--- config.mk ---
export PLATFORM = ihp-sg13g2
export DESIGN_NAME = pipe_hazard_ctrl
export DESIGN_NICKNAME = d
export VERILOG_FILES = /design/src/rtl/hazard_pkg.sv /design/src/rtl/pipe_hazard_ctrl_src_match.sv /design/src/rtl/pipe_hazard_ctrl.sv
export SDC_FILE = /design/constraint.sdc
export NUM_CORES = 1
export LEC_CHECK = 0
export BUFFER_PORTS_ARGS = -buffer_cell sg13g2_buf_2
export CAP_MARGIN = 20
export CORE_MARGIN = 20
export CORE_UTILIZATION = 40
export CTS_CLUSTER_DIAMETER = 60
export CTS_CLUSTER_SIZE = 5
export DETAILED_ROUTE_END_ITERATION = 10
export PLACE_DENSITY = 0.62
export SLEW_MARGIN = 15
export SYNTH_ARGS = -nofsm -noshare
export SYNTH_HDL_FRONTEND = slang
export SYNTH_SLANG_ARGS = --single-unit
export TNS_END_PERCENT = 100
--- constraint.sdc ---
create_clock -name clk -period 1.55 [get_ports clk]
set_clock_uncertainty 0.2 [all_clocks]
set_input_delay 0.2325 -clock clk [delete_from_list [all_inputs] [get_ports clk]]
set_output_delay 0.2325 -clock clk [all_outputs]
set_load 0.02 [all_outputs]
--- src/rtl/hazard_pkg.sv ---
// Shared types and limits for the pipeline hazard controller.
package hazard_pkg;

    typedef enum logic [1:0] {
        HZ_RUN      = 2'd0,
        HZ_MEM_WAIT = 2'd1,
        HZ_TIMEOUT  = 2'd2
    } hz_state_e;

    localparam logic [3:0] REG_PC      = 4'hF;
    localparam logic [7:0] WAIT_LIMIT  = 8'd255;
    localparam int         STALL_CNT_W = 16;

endpackage

--- src/rtl/pipe_hazard_ctrl_src_match.sv ---
// Flags a used ID source operand that the EX instruction is about to write.
// Writes to the PC register are never forwarded, so they never match.
module src_match
    import hazard_pkg::*;
(
    input  logic [3:0] src,
    input  logic       use_src,
    input  logic [3:0] ex_reg_dst,
    output logic       hit
);

    assign hit = use_src && (src == ex_reg_dst) && (ex_reg_dst != REG_PC);

endmodule

--- src/rtl/pipe_hazard_ctrl.sv ---
// Stall/flush controller: load-use interlock, branch flush and data-memory wait
// with a timeout that parks the pipeline until reset.
//
//  state     | meaning
//  RUN       | normal issue; load-use stall and branch flush evaluated here
//  MEM_WAIT  | data memory busy; whole pipeline frozen, wait_cnt running
//  TIMEOUT   | memory never answered; pipeline frozen until reset
module pipe_hazard_ctrl
    import hazard_pkg::*;
(
    input  logic                   clk,
    input  logic                   reset,
    input  logic [3:0]             id_rn,
    input  logic [3:0]             id_rm,
    input  logic [3:0]             id_rs,
    input  logic                   id_use_rn,
    input  logic                   id_use_rm,
    input  logic                   id_use_rs,
    input  logic                   id_branch_taken,
    input  logic [3:0]             ex_reg_dst,
    input  logic                   ex_load,
    input  logic                   mem_req,
    input  logic                   mem_ready,
    output logic                   pc_we,
    output logic                   if_id_we,
    output logic                   id_ex_we,
    output logic                   ex_mem_we,
    output logic                   if_id_flush,
    output logic                   id_ex_bubble,
    output logic [1:0]             state,
    output logic [STALL_CNT_W-1:0] stall_count,
    output logic                   mem_timeout
);

    localparam logic [1:0] RUN      = HZ_RUN;
    localparam logic [1:0] MEM_WAIT = HZ_MEM_WAIT;
    localparam logic [1:0] TIMEOUT  = HZ_TIMEOUT;

    logic       hit_rn, hit_rm, hit_rs;
    logic       load_use;
    logic       mem_stall;
    logic [7:0] wait_cnt;

    src_match u_match_rn (.src(id_rn), .use_src(id_use_rn), .ex_reg_dst(ex_reg_dst), .hit(hit_rn));
    src_match u_match_rm (.src(id_rm), .use_src(id_use_rm), .ex_reg_dst(ex_reg_dst), .hit(hit_rm));
    src_match u_match_rs (.src(id_rs), .use_src(id_use_rs), .ex_reg_dst(ex_reg_dst), .hit(hit_rs));

    assign load_use  = ex_load && (hit_rn || hit_rm || hit_rs);
    assign mem_stall = mem_req && !mem_ready;

    always_comb begin
        pc_we        = 1'b0;
        if_id_we     = 1'b0;
        id_ex_we     = 1'b0;
        ex_mem_we    = 1'b0;
        if_id_flush  = 1'b0;
        id_ex_bubble = 1'b0;
        if (!reset) begin
            id_ex_bubble = 1'b1;
        end else begin
            case (state)
                RUN: begin
                    if (mem_stall) begin
                        pc_we = 1'b0;
                    end else if (load_use) begin
                        // Hold PC and IF/ID, let EX drain, inject a bubble behind it.
                        id_ex_we     = 1'b1;
                        ex_mem_we    = 1'b1;
                        id_ex_bubble = 1'b1;
                    end else begin
                        pc_we       = 1'b1;
                        if_id_we    = 1'b1;
                        id_ex_we    = 1'b1;
                        ex_mem_we   = 1'b1;
                        if_id_flush = id_branch_taken;
                    end
                end
                MEM_WAIT: begin
                    pc_we     = mem_ready;
                    if_id_we  = mem_ready;
                    id_ex_we  = mem_ready;
                    ex_mem_we = mem_ready;
                end
                default: pc_we = 1'b0;
            endcase
        end
    end

    always_ff @(posedge clk) begin
        if (!reset) begin
            state       <= RUN;
            wait_cnt    <= 8'd0;
            stall_count <= '0;
            mem_timeout <= 1'b0;
        end else begin
            if (!pc_we && stall_count != {STALL_CNT_W{1'b1}})
                stall_count <= stall_count + 1'b1;
            case (state)
                RUN: begin
                    wait_cnt <= 8'd0;
                    if (mem_stall)
                        state <= MEM_WAIT;
                end
                MEM_WAIT: begin
                    if (mem_ready) begin
                        state    <= RUN;
                        wait_cnt <= 8'd0;
                    end else if (wait_cnt == WAIT_LIMIT) begin
                        state       <= TIMEOUT;
                        mem_timeout <= 1'b1;
                        wait_cnt    <= 8'd0;
                    end else begin
                        wait_cnt <= wait_cnt + 8'd1;
                    end
                end
                default: state <= TIMEOUT;
            endcase
        end
    end

endmodule

# Yosys cells after proc, flatten, opt, wreduce, memory -nomap -nowiden
# Index checks and enable logic that the tools add are counted.
# op_classes
n_eq_ne	9
n_bitwise	1
n_reduce_logical	17
add_sub_neg	2
n_mux	22
# op_table
op	n
16-bit by 1-bit adder with 16-bit output, second input constant	1
8-bit 2-to-1 mux	2
16-bit inequality test, second input constant	1
8-bit case mux with 2 select lines	1
1-bit 2-to-1 mux	13
4-bit == test	3
1-bit logical AND	9
8-bit by 1-bit adder with 8-bit output, second input constant	1
8-bit == test, second input constant	1
2-bit 2-to-1 mux	3
4-bit inequality test, second input constant	1
1-bit case mux with 2 select lines	2
2-bit case mux with 2 select lines	1
3-bit inequality test, second input constant	1
3-bit AND reduction	1
2-bit by 1-bit == test with 1-bit output, second input constant	1
1-bit logical NOT	2
2-bit logical NOT	1
1-bit logical OR	2
2-bit inequality test, second input constant	1
2-bit AND reduction	1
2-bit nonzero test	1
1-bit NOT	1
# totals
word_cells	55
regBits	27
inputBits	25
out_inout_bits	25

# Depth between registers and ports, before layout
# Gate-level depths: netlist (run 1).
# logic_depth
depth_word	12
ltp_mapped	9
mapped_depth_nobuf	6

# Hierarchy
# From an unflattened synthesis (run 1), not the netlist that was laid out.
# unflattened
hier_cells	198
hier_area_um2	3020.9
# modules_own_cells
mod	instances	cells_each	area_each_um2
pipe_hazard_ctrl	1	174	2748.8
src_match	3	8	90.7

# Least setup slack after synthesis (run 1)
# Ideal clock, no wire load.
# synth_path
path_type	register to register
startpoint	register stall_count[1]
endpoint	register stall_count[4]
path_buffers	1
path_slack_ns	-0.068
stages_incl_launch_ff	8
synth_period_minus_slack_ns	1.618
t_arrival_ns	1.300
setup_time_ns	0.118
path_cell_list	dfrbpq_1 > nand4_1 > nor2_2 > nand4_1 > o21ai_1 > buf_8 > nor3_1 > mux2_1
# synth_via
elab_chain_cells	2
word_cells_on_any_way	3
classes_between	1 x add/sub; 1 x eq/ne; 1 x reduce/logical
# synth_lines
item	line_no	rtl
start, declared	pipe_hazard_ctrl.sv:31	output logic [STALL_CNT_W-1:0] stall_count,
start signal, assigned	pipe_hazard_ctrl.sv:97	stall_count <= stall_count + 1'b1;
branches (longest 2 deep; another with 16-bit by 1-bit adder with 16-bit output)	n/a	
# Several ways; the timed one is not identified.
# A chain may end at the register's enable or synchronous reset.

# Worst setup path in the final report (run 1)
# layout_path
startpoint	input ex_reg_dst[2]
endpoint	output if_id_flush
# layout_via
elab_chain_cells	10
word_cells_on_any_way	17
classes_between	4 x eq/ne; 4 x mux; 9 x reduce/logical
# layout_lines
item	line_no	rtl
start, declared	pipe_hazard_ctrl.sv:20	input logic [3:0] ex_reg_dst,
4-bit == test	pipe_hazard_ctrl_src_match.sv:12	assign hit = use_src && (src == ex_reg_dst) && (ex_reg_dst != REG_PC);
1-bit logical AND (2 in a row)	pipe_hazard_ctrl_src_match.sv:12	
1-bit logical OR	pipe_hazard_ctrl.sv:48	assign load_use = ex_load && (hit_rn || hit_rm || hit_rs);
1-bit logical OR *	pipe_hazard_ctrl.sv:48	
1-bit logical AND *	pipe_hazard_ctrl.sv:48	
1-bit 2-to-1 mux *	pipe_hazard_ctrl.sv:65	end else if (load_use) begin
1-bit 2-to-1 mux *	pipe_hazard_ctrl.sv:63	if (mem_stall) begin
1-bit 2-to-1 mux *	pipe_hazard_ctrl.sv:61	case (state)
1-bit 2-to-1 mux *	pipe_hazard_ctrl.sv:58	if (!reset) begin
end, declared	pipe_hazard_ctrl.sv:28	output logic if_id_flush,
# Every way passes the cells marked *; elsewhere a longest branch is shown, timed or not.

==> results by group, run 1 <==
Run status
  • Status: finished with violations
  • Failing checks: negative setup slack

Final layout
  • Area growth syn-to-layout: 41.2%
  • Fraction of layout cells with a size suffix above 1: 27.5%
  • Finished Layout Cells: 331
  • Register area: 1330 µm²
  • Fill count: 423
  • Final #Nets: 355
  • Area occupied by multi-input gates: 1730 µm²
  • # diodes: 0

Clocking
  • TritonCTS Sinks: 27
  • Worst-Skew Late Latency: 0.20 ns
  • Num CTS Buffers: 5
  • CTS tree: done
  • H-tree depth: 2
  • Clock root cell: buf_4
  • Clk slew on worst S/H paths: 0.05 ns
  • Clock buffer depth: 2
  • Cts hold-fix bufs: 0

Critical path
  • Crit path capture type: primary output
  • Max incr delay on CP: 0.19 ns
  • Reg2reg start: stall_count[1]$_SDFFE_PN0P_
  • Crit path required time: 1.12 ns
  • CP max-delay cell: and4_1
  • Critical path class: in2out
  • Critical Path, Cell by Cell: buf_16, buf_4, xor2_1, nor3_2, a22oi_1, a21o_1, and4_1, buf_8
  • Critical path origin: ex_reg_dst[2]
  • Startpoint types: input port
  • Worst Path Max Fanout: 3
  • Crit path DAT: 1.12 ns
  • FF-to-FF path depth: 8

Floorplanning
  • Die width: 129 µm
  • Num rows: 22
  • Core Footprint: 7340 µm²
  • Die ar.: 16,600 µm²
  • DIE HEIGHT: 129 µm
  • # Taps: 0
  • Io pins: 50
  • Initial cell density of the core: 43.0%

Yosys
  • Top-count cell post-synth: dfrbpq_1
  • Area leader, netlist: dfrbpq_1
  • Syn. warnings: 1
  • Yosys cell types: 32
  • Top cell type's share of synthesized area: 41.9%
  • Ys flop type: dfrbpq_1
  • #FFs+latches synth: 27
  • Synth area leaders: dfrbpq_1 42%, mux2_1 5.8%, nor2_1 5.3%
  • Post-synthesis average cell area: 15.1 µm²
  • Cell count after synthesis: 209
  • Sequential fraction of the synthesis area: 41.9%
  • Top post-synthesis cells by count: 27 x dfrbpq_1, 23 x nor2_1, 15 x and2_1
  • Synthesized cell area: 3160 µm²

Power
  • Maximum VDD drop: 1.94 mV
  • Design Power: 1.45 mW
  • Internal: 1.19 mW
  • Sw frac: 17.8%
  • Flop pwr share: 65.7%
  • Leak Pwr: 200 nW
  • Net switching power figure: 258 µW
  • Combinational share of power: 14.3%
  • Clock power share: 20.0%
  • Power per cell area: 326 nW/µm²

STA
  • Fmax: 645 MHz
  • Max-fanout violation count: 0
  • Min Tclk post-route: 1.55 ns
  • # setup viols final: 1
  • Hold WS: 0.0465 ns
  • Fin. Hold Viols: 0
  • Final Cycle Share: 100%
  • Slew margin rel.: 89.6%
  • Pins Over Slew Limit: 0
  • TNS Setup: -0.00119 ns
  • Slew of the pin with the lowest slew margin: 0.260 ns
  • Unrepaired setup endpoints after global routing: true
  • Final worst slack: -0.00119 ns

Placed design
  • Post-DP HPWL: 5340 µm
  • Dpl cells: 312
  • Placer Congestion: 0.502
  • Number of I/O port buffers: 49

Route
  • Per-cell routed wire length: 20.3 µm
  • Post-route ant nets: 0
  • Vias: 1,677
  • Residual DRC: 0
  • Vias per Instance: 5.07
  • Detailed Route WL: 6720 µm
  • TritonRoute pass-1 iters: 4
  • Starting DRC count in detailed routing: 71

Global routing
  • Antenna violations before repair: 0
  • Via count of the first global-routing pass: 1,709
  • Total grt overflow: 0
  • First-pass GRT wire length: 10,500 µm
  • Largest net degree at the start of global routing: 9
  • GRT Util Overall: 5.73%

Flow run
  • Max-cap violations: 0

Hold path
  • Hold path depth: 3
  • Hold Path Origin: reset
  • Hold/Removal Path Class: in2reg
-- stage by stage --
step	cell area [µm²]	worst slack, ns	utilization, %
2_1_floorplan	3360	-0.0105	-
3_3_place_gp	4030	-0.0909	54.8
3_5_place_dp	4030	-0.128	54.8
4_1_cts	4250	-0.00250	57.8
5_1_grt	4450	-0.0804	60.6
6_report	4450	-0.00119	60.6
-- flip-flops by register name (all words and copies together) (netlist names) --
register / flops
mem_timeout: 1
stall_count: 16
state: 2
wait_cnt: 8
-- placed cells by master, fill, tap and decap left out, types with 4 or more instances in the layout --
master and n:
dfrbpq_1 22, inv_1 14, nor2_1 23, mux2_1 10
nand2_1 11, buf_1 38, o21ai_1 10, buf_2 48
nand2b_1 4, nand3_1 8, nor2b_1 4, nor3_1 6
tiehi 27, nor4_2 4, buf_8 11, buf_4 7
and2_1 15, dfrbpq_2 5, nor3_2 8, xor2_1 11
nand4_1 11, a21oi_1 10
-- kinds of logic after synthesis --
family	count (synthesis)	share of synthesized area, %
buf+inv	23	5.35
mux	10	5.75
compound gates	27	8.28
other cells	1	0.230
xor+xnor	14	6.44
simple gates	107	32.0
flops	27	41.9
-- cell type report --
type | instances | share of cell area, %
Clock buffer | 7 | 1.96
Sequential cell | 27 | 29.9
Tie cell | 27 | 4.40
Clock inverter | 1 | 0.122
Inverter | 13 | 1.59
Timing Repair Buffer | 98 | 23.1
Multi-Input combinational cell | 158 | 38.9
-- routing by layer --
| layer | wire length (µm) | track usage [%] | vias up | part of all wire [%] |
|---|---|---|---|---|
| Metal1 | - | - | 950 | - |
| Metal4 | 67 | 0 | 0 | 1.0 |
| Metal2 | 4070 | 15.2 | 715 | 61 |
| Metal3 | 2580 | 8.51 | 12 | 38 |
| Metal5 | 0 | 0 | - | 0 |
-- worst max-delay path, delay by kind of cell --
kind,cells,cell delay [ns]
AOI/OAI and AO/OA,2,0.30
xor gates and xnor gates,1,0.12
buffers and inverters,3,0.23
and+or+nand+nor,2,0.25
-- repair_timing --
item | in CTS | in global routing
resized for setup | 9 | 21
setup buffers | 6 | 6
pin swaps | 8 | 17
gates cloned | 0 | 0
setup endpoints to repair | 5 | 17
-- power by group through the flow --
stage	registers [mW]	logic (mW)	clock network (mW)
4_1_cts	0.952	0.179	0.301
5_1_grt	0.951	0.226	0.331
3_3_place_gp	0.967	0.163	0
2_1_floorplan	0.972	0.0873	0
3_5_place_dp	0.967	0.165	0
6_report	0.953	0.207	0.290
-- worst paths after layout --
| kind | endpoint | slack, ns |
|---|---|---|
| worst max-delay path | if_id_flush | -0.001 |
| worst min-delay path | state[0]$_SDFFE_PN0P_ | 0.05 |
| worst max register to register | stall_count[6]$_SDFFE_PN0P_ | 0.04 |
| worst min register to register | mem_timeout$_SDFFE_PN0P_ | 0.11 |
Note: power is estimated with default switching activity, not from simulation.
==> run 2: changes to the inputs <==
--- a/config.mk
+++ b/config.mk
@@ -8,11 +8,11 @@
 export BUFFER_PORTS_ARGS = -buffer_cell sg13g2_buf_2
 export CAP_MARGIN = 20
 export CORE_MARGIN = 20
-export CORE_UTILIZATION = 40
+export CORE_UTILIZATION = 49
 export CTS_CLUSTER_DIAMETER = 60
 export CTS_CLUSTER_SIZE = 5
 export DETAILED_ROUTE_END_ITERATION = 10
-export PLACE_DENSITY = 0.62
+export PLACE_DENSITY = 0.75
 export SLEW_MARGIN = 15
 export SYNTH_ARGS = -nofsm -noshare
 export SYNTH_HDL_FRONTEND = slang
==> run 2 against run 1 <==
The run still ends with negative setup slack unresolved. Die area is 13% lower. Flip-flop and latch count stayed put. Wire length is 2.8% higher. Non-clock buffer count is 5 lower. Critical endpoint unchanged. Highest routed layer unchanged.
==> results by group, run 2 (synthesis results as in run 1) <==
Run status
  • Status: finished with violations
  • Failing checks: negative setup slack

Route
  • Metal3 wire length: 2580 µm
  • Vias: 1,764
  • TritonRoute pass-1 iters: 4
  • Residual DRC: 0
  • Per-cell routed wire length: 21.2 µm
  • Post-route ant nets: 0
  • Detailed Route WL: 6910 µm
  • Starting DRC count in detailed routing: 86
  • Wire length on Metal4: 260 µm
  • Vias per Instance: 5.41
  • Post-route Metal2 wirelength: 4070 µm

Critical path
  • Critical path origin: ex_reg_dst[2]
  • Crit path capture type: primary output
  • Reg2reg start: stall_count[1]$_SDFFE_PN0P_
  • CP max-delay cell: and4_1
  • Worst Path Max Fanout: 4
  • Max incr delay on CP: 0.19 ns
  • Critical path class: in2out
  • Startpoint types: input port
  • Crit path required time: 1.12 ns
  • Critical Path, Cell by Cell: buf_2, xor2_1, nor3_2, a22oi_1, buf_1, a21o_1, and4_1, buf_8
  • Crit path DAT: 1.16 ns

STA
  • Slew of the pin with the lowest slew margin: 0.253 ns
  • Fin. Hold Viols: 0
  • Max-fanout violation count: 0
  • Min Tclk post-route: 1.59 ns
  • Fmax: 629 MHz
  • Slew margin rel.: 89.9%
  • Final worst slack: -0.0402 ns
  • # setup viols final: 1
  • Unrepaired setup endpoints after global routing: true
  • Final Cycle Share: 103%
  • Pins Over Slew Limit: 0

Hold path
  • Hold Path Origin: reset
  • Hold/Removal Path Class: in2reg

Power
  • Power per cell area: 329 nW/µm²
  • Internal: 1.19 mW
  • Leak Pwr: 130 nW
  • Clock power share: 19.8%
  • Net switching power figure: 253 µW
  • Combinational share of power: 13.9%
  • Maximum VDD drop: 6.02 mV
  • Flop pwr share: 66.4%
  • Sw frac: 17.6%

Clocking
  • Clock buffer depth: 2
  • Worst-Skew Late Latency: 0.20 ns
  • TritonCTS Sinks: 27
  • Clk slew on worst S/H paths: 0.05 ns
  • Cts hold-fix bufs: 0
  • CTS tree: done
  • H-tree depth: 2
  • Clock root cell: buf_4
  • Num CTS Buffers: 5

Global routing
  • GRT Util Overall: 6.46%
  • Largest net degree at the start of global routing: 9
  • Total grt overflow: 0
  • Via count of the first global-routing pass: 1,741
  • First-pass GRT wire length: 10,400 µm
  • Antenna violations before repair: 0

Final layout
  • Largest regs: stall_count: 16 flops, wait_cnt: 8 flops, state: 2 flops
  • Commonest non-fill, non-tap cells in the layout: 46 x buf_2, 38 x buf_1, 27 x tiehi, 23 x nor2_1, 22 x dfrbpq_1
  • # diodes: 0
  • Fin util: 72.6%
  • Reg with most FFs: stall_count
  • Commonest non-fill, non-tap cell in the layout: buf_2
  • Fraction of layout cells with a size suffix above 1: 26.1%
  • Final #Nets: 350
  • Number of flip-flops in the largest register: 16
  • Area growth syn-to-layout: 38.5%

Placed design
  • DP Worst Slack: -0.118 ns
  • Number of I/O port buffers: 49
  • Placer Congestion: 0.493
  • Post-DP HPWL: 5220 µm

Floorplanning
  • Io pins: 50
  • Initial cell density of the core: 52.4%
  • Num rows: 20
  • Core Footprint: 6020 µm²
  • DIE HEIGHT: 120 µm
  • Die width: 120 µm
  • # Taps: 0
  • Die ar.: 14,500 µm²

Flow run
  • Max-cap violations: 0
==> run 2: changes by cell type in the layout (fill, tap and decap cells not counted) <==
cell / before / now
and2_2: 0 / 1
buf_16: 1 / 2
buf_4: 7 / 8
nand2_2: 1 / 2
buf_8: 11 / 6
a21oi_1: 10 / 11
nor2b_2: 2 / 0
buf_2: 48 / 46
and2_1: 15 / 14
a21oi_2: 2 / 1
nand2_1: 11 / 10
nor2b_1: 4 / 6
==> run 2: critical path: cells and delay by family <==
kind	cells	cell delay, ns
buf+inv	3	0.28
compound gates	2	0.26
simple gates	2	0.24
xor+xnor	1	0.14
==> run 2: metal layers <==
layer	vias to the layer above	GRT usage [%]	share of wire (%)
Metal1	943	-	-
Metal3	43	9.07	37
Metal5	-	0	0
Metal4	0	0	3.8
Metal2	778	17.9	59
==> run 2: final cells by class <==
class,instances,area [µm²]
Clock inverter,1,5.44
Timing Repair Buffer,93,954
Fill cell,276,1650
Tie cell,27,196
Inverter,13,70.8
Sequential cell,27,1330
Clock buffer,7,87.1
Multi-Input combinational cell,158,1730
==> run 2: power groups by stage <==
stage / sequential (mW) / combinational (mW) / clock (mW)
4_1_cts: 0.953 / 0.168 / 0.296
2_1_floorplan: 0.972 / 0.0873 / 0
6_report: 0.954 / 0.200 / 0.284
3_5_place_dp: 0.968 / 0.158 / 0
3_3_place_gp: 0.967 / 0.155 / 0
5_1_grt: 0.953 / 0.217 / 0.322
==> run 2: final timing paths <==
kind	endpoint	slack, ns	depth (start not counted)
min reg2reg	mem_timeout$_SDFFE_PN0P_	0.10	2
min	state[0]$_SDFFE_PN0P_	0.04	3
max reg2reg	stall_count[7]$_SDFFE_PN0P_	0.06	8
max	if_id_flush	-0.04	8
==> run 2: repair_timing <==
| action | 4_1_cts | 5_1_grt |
|---|---|---|
| gates resized for setup | 4 | 24 |
| hold endpoints to repair | 0 | 0 |
| pin swaps | 12 | 17 |
| endpoints found under the setup margin | 2 | 18 |
| setup buffers | 9 | 5 |
==> run 2: through the flow <==
step	instances	hold slack [ns]	setup TNS (ns)	cell area, µm²	power [mW]
2_1_floorplan	235	0.0820	-0.0204	3360	1.06
3_3_place_gp	308	0.0729	-0.634	3970	1.12
3_5_place_dp	308	0.0832	-0.825	3970	1.13
4_1_cts	322	0.0337	0	4150	1.42
5_1_grt	326	0.0321	-0.418	4370	1.49
6_report	326	0.0389	-0.0402	4370	1.44
==> run 3: changes to the inputs <==
--- a/config.mk
+++ b/config.mk
@@ -7,7 +7,7 @@
 export LEC_CHECK = 0
 export BUFFER_PORTS_ARGS = -buffer_cell sg13g2_buf_2
 export CAP_MARGIN = 20
-export CORE_MARGIN = 20
+export CORE_MARGIN = 17
 export CORE_UTILIZATION = 49
 export CTS_CLUSTER_DIAMETER = 60
 export CTS_CLUSTER_SIZE = 5
==> run 3 against run 2 <==
The flow still finishes with violations (negative setup slack). Wire length increased by 0.43%. Non-clock buffer count increased by 2. Global-route usage increased by 0.24 points. Utilization increased by 0.60 points. Critical endpoint is now stall_count[3]$_SDFFE_PN0P_. Largest cell class unchanged. Die area decreased by 9.7%. Maximum frequency increased by 0.53%. Design area increased by 0.83%. Clock power increased by 2%. Setup slack improved by 0.0084 ns. Power increased by 0.32%. Register-to-register slack got worse by 0.09 ns. Largest power group unchanged.
==> results by group, run 3 (synthesis results as in run 1) <==
Placed design
  • Placer Congestion: 0.486
  • Post-DP HPWL: 5040 µm
  • Number of I/O port buffers: 49
  • Area after DPL: 3970 µm²

STA
  • Fmax: 632 MHz
  • Min Tclk post-route: 1.58 ns
  • Slew of the pin with the lowest slew margin: 0.238 ns
  • Final worst slack: -0.0318 ns
  • Unrepaired setup endpoints after global routing: true
  • Pins Over Slew Limit: 0
  • Hold WS: 0.0594 ns
  • Slew margin rel.: 90.5%
  • Max-fanout violation count: 0
  • # setup viols final: 10
  • Final Cycle Share: 102%
  • Fin. Hold Viols: 0

Final layout
  • Reg with most FFs: stall_count
  • Area growth syn-to-layout: 39.7%
  • Commonest non-fill, non-tap cell in the layout: buf_2
  • Largest regs: stall_count: 16 flops, wait_cnt: 8 flops, state: 2 flops
  • Fraction of layout cells with a size suffix above 1: 27.7%
  • # diodes: 0
  • Number of flip-flops in the largest register: 16
  • Final #Nets: 352
  • Commonest non-fill, non-tap cells in the layout: 49 x buf_2, 34 x buf_1, 27 x tiehi, 23 x nor2_1, 21 x dfrbpq_1
  • Design area: 4410 µm²

Critical path
  • Crit path required time: 1.44 ns
  • Critical path origin: stall_count[0]$_SDFFE_PN0P_
  • Startpoint types: register
  • Critical path class: reg2reg
  • Crit path capture type: register
  • Crit path capture: stall_count[3]$_SDFFE_PN0P_
  • FF-to-FF End: stall_count[3]$_SDFFE_PN0P_
  • Worst Path Max Fanout: 6
  • Reg2Reg Setup Slack: -0.03 ns
  • Crit path DAT: 1.47 ns
  • Reg2reg start: stall_count[0]$_SDFFE_PN0P_
  • FF-to-FF path depth: 8

Route
  • Starting DRC count in detailed routing: 108
  • Post-route ant nets: 0
  • Vias: 1,795
  • Metal3 wire length: 2520 µm
  • Residual DRC: 0
  • Detailed Route WL: 6940 µm
  • Vias per Instance: 5.47
  • Wire length on Metal4: 232 µm
  • Post-route Metal2 wirelength: 4190 µm
  • Per-cell routed wire length: 21.2 µm
  • TritonRoute pass-1 iters: 5

Floorplanning
  • # Taps: 0
  • DIE HEIGHT: 114 µm
  • Die ar.: 13,100 µm²
  • Num rows: 20
  • Die width: 114 µm
  • Io pins: 50
  • Initial cell density of the core: 52.4%
  • Core Footprint: 6020 µm²

Clocking
  • CTS tree: done
  • H-tree depth: 2
  • TritonCTS Sinks: 27
  • Clk slew on worst S/H paths: 0.05 ns
  • Clock root cell: buf_4
  • Worst-Skew Late Latency: 0.20 ns
  • Cts hold-fix bufs: 0
  • Num CTS Buffers: 5
  • Clock buffer depth: 2

Power
  • Power per cell area: 327 nW/µm²
  • Leak Pwr: 132 nW
  • Maximum VDD drop: 2.63 mV

Global routing
  • First-pass GRT wire length: 9790 µm
  • GRT Util Overall: 6.70%
  • Total grt overflow: 0
  • Antenna violations before repair: 0
  • Largest net degree at the start of global routing: 9
  • Via count of the first global-routing pass: 1,671

Flow run
  • Max-cap violations: 0

Run status
  • Status: finished with violations
  • Failing checks: negative setup slack

Hold path
  • Hold Path Origin: reset
  • Hold/Removal Path Class: in2reg
## run 3: cell count changes in the layout (fill, tap and decap cells not counted), moves of 2 or more
cell     change
nor2b_1      -2
nand2_1      +2
buf_8        +3
nor2b_2      +2
nand2_2      -2
buf_1        -4
buf_2        +3
## run 3: final cells by class
| cell class | instances | area (µm²) |
|---|---|---|
| clock buffers | 7 | 87.1 |
| clock inverters | 1 | 5.44 |
| fillers | 274 | 1620 |
| inverters | 13 | 72.6 |
| multi-input cells | 158 | 1720 |
| flip-flops and latches | 27 | 1330 |
| tie cells | 27 | 196 |
| repair buffers | 95 | 992 |
## run 3: repair_timing
action / CTS / global route
pin swaps: 4 / 17
endpoints found under the setup margin: 8 / 16
setup buffers: 1 / 13
resized for setup: 1 / 31
## run 3: critical path, cell delays in order, from the launching register on
cell and delay (ns):
dfrbpq_2 0.21, nand4_1 0.16, nor2_2 0.11, nand4_1 0.20, o21ai_1 0.15, buf_4 0.16, buf_1 0.09, nor4_2 0.04
mux2_1 0.14
## run 3: where the power goes
part | switching (mW) | total, mW | internal, mW
Sequential | 0.00573 | 0.956 | 0.950
Clock | 0.153 | 0.289 | 0.136
Combinational | 0.0993 | 0.198 | 0.0988
## run 3: worst min-delay path by stage
stage / to / slack, ns / cells after the start
finish: state[0]$_SDFFE_PN0P_ / 0.06 / 3
global route: state[0]$_SDFFE_PN0P_ / 0.05 / 3
CTS: state[0]$_SDFFE_PN0P_ / 0.03 / 3
detailed placement: mem_timeout$_SDFFE_PN0P_ / 0.08 / 2
global placement: mem_timeout$_SDFFE_PN0P_ / 0.07 / 2
floorplan: wait_cnt[7]$_SDFFE_PN0P_ / 0.08 / 2
## run 3: per-stage QoR
stage / instances / setup WS (ns) / power (mW) / setup TNS (ns) / utilization (%)
2_1_floorplan: 235 / -0.0105 / 1.06 / -0.0204 / -
5_1_grt: 328 / -0.110 / 1.49 / -1.14 / 73.2
6_report: 328 / -0.0318 / 1.44 / -0.105 / 73.2
4_1_cts: 315 / -0.0258 / 1.41 / -0.0258 / 67.4
3_5_place_dp: 307 / -0.104 / 1.12 / -1.02 / 65.9
3_3_place_gp: 307 / -0.0766 / 1.12 / -0.592 / 65.9
## run 3: routing by layer
layer	GRT usage [%]	up-vias	share of wire [%]
Metal1	-	948	-
Metal3	9.38	58	36
Metal5	0	-	0
Metal2	18.5	789	60
Metal4	0	0	3.3
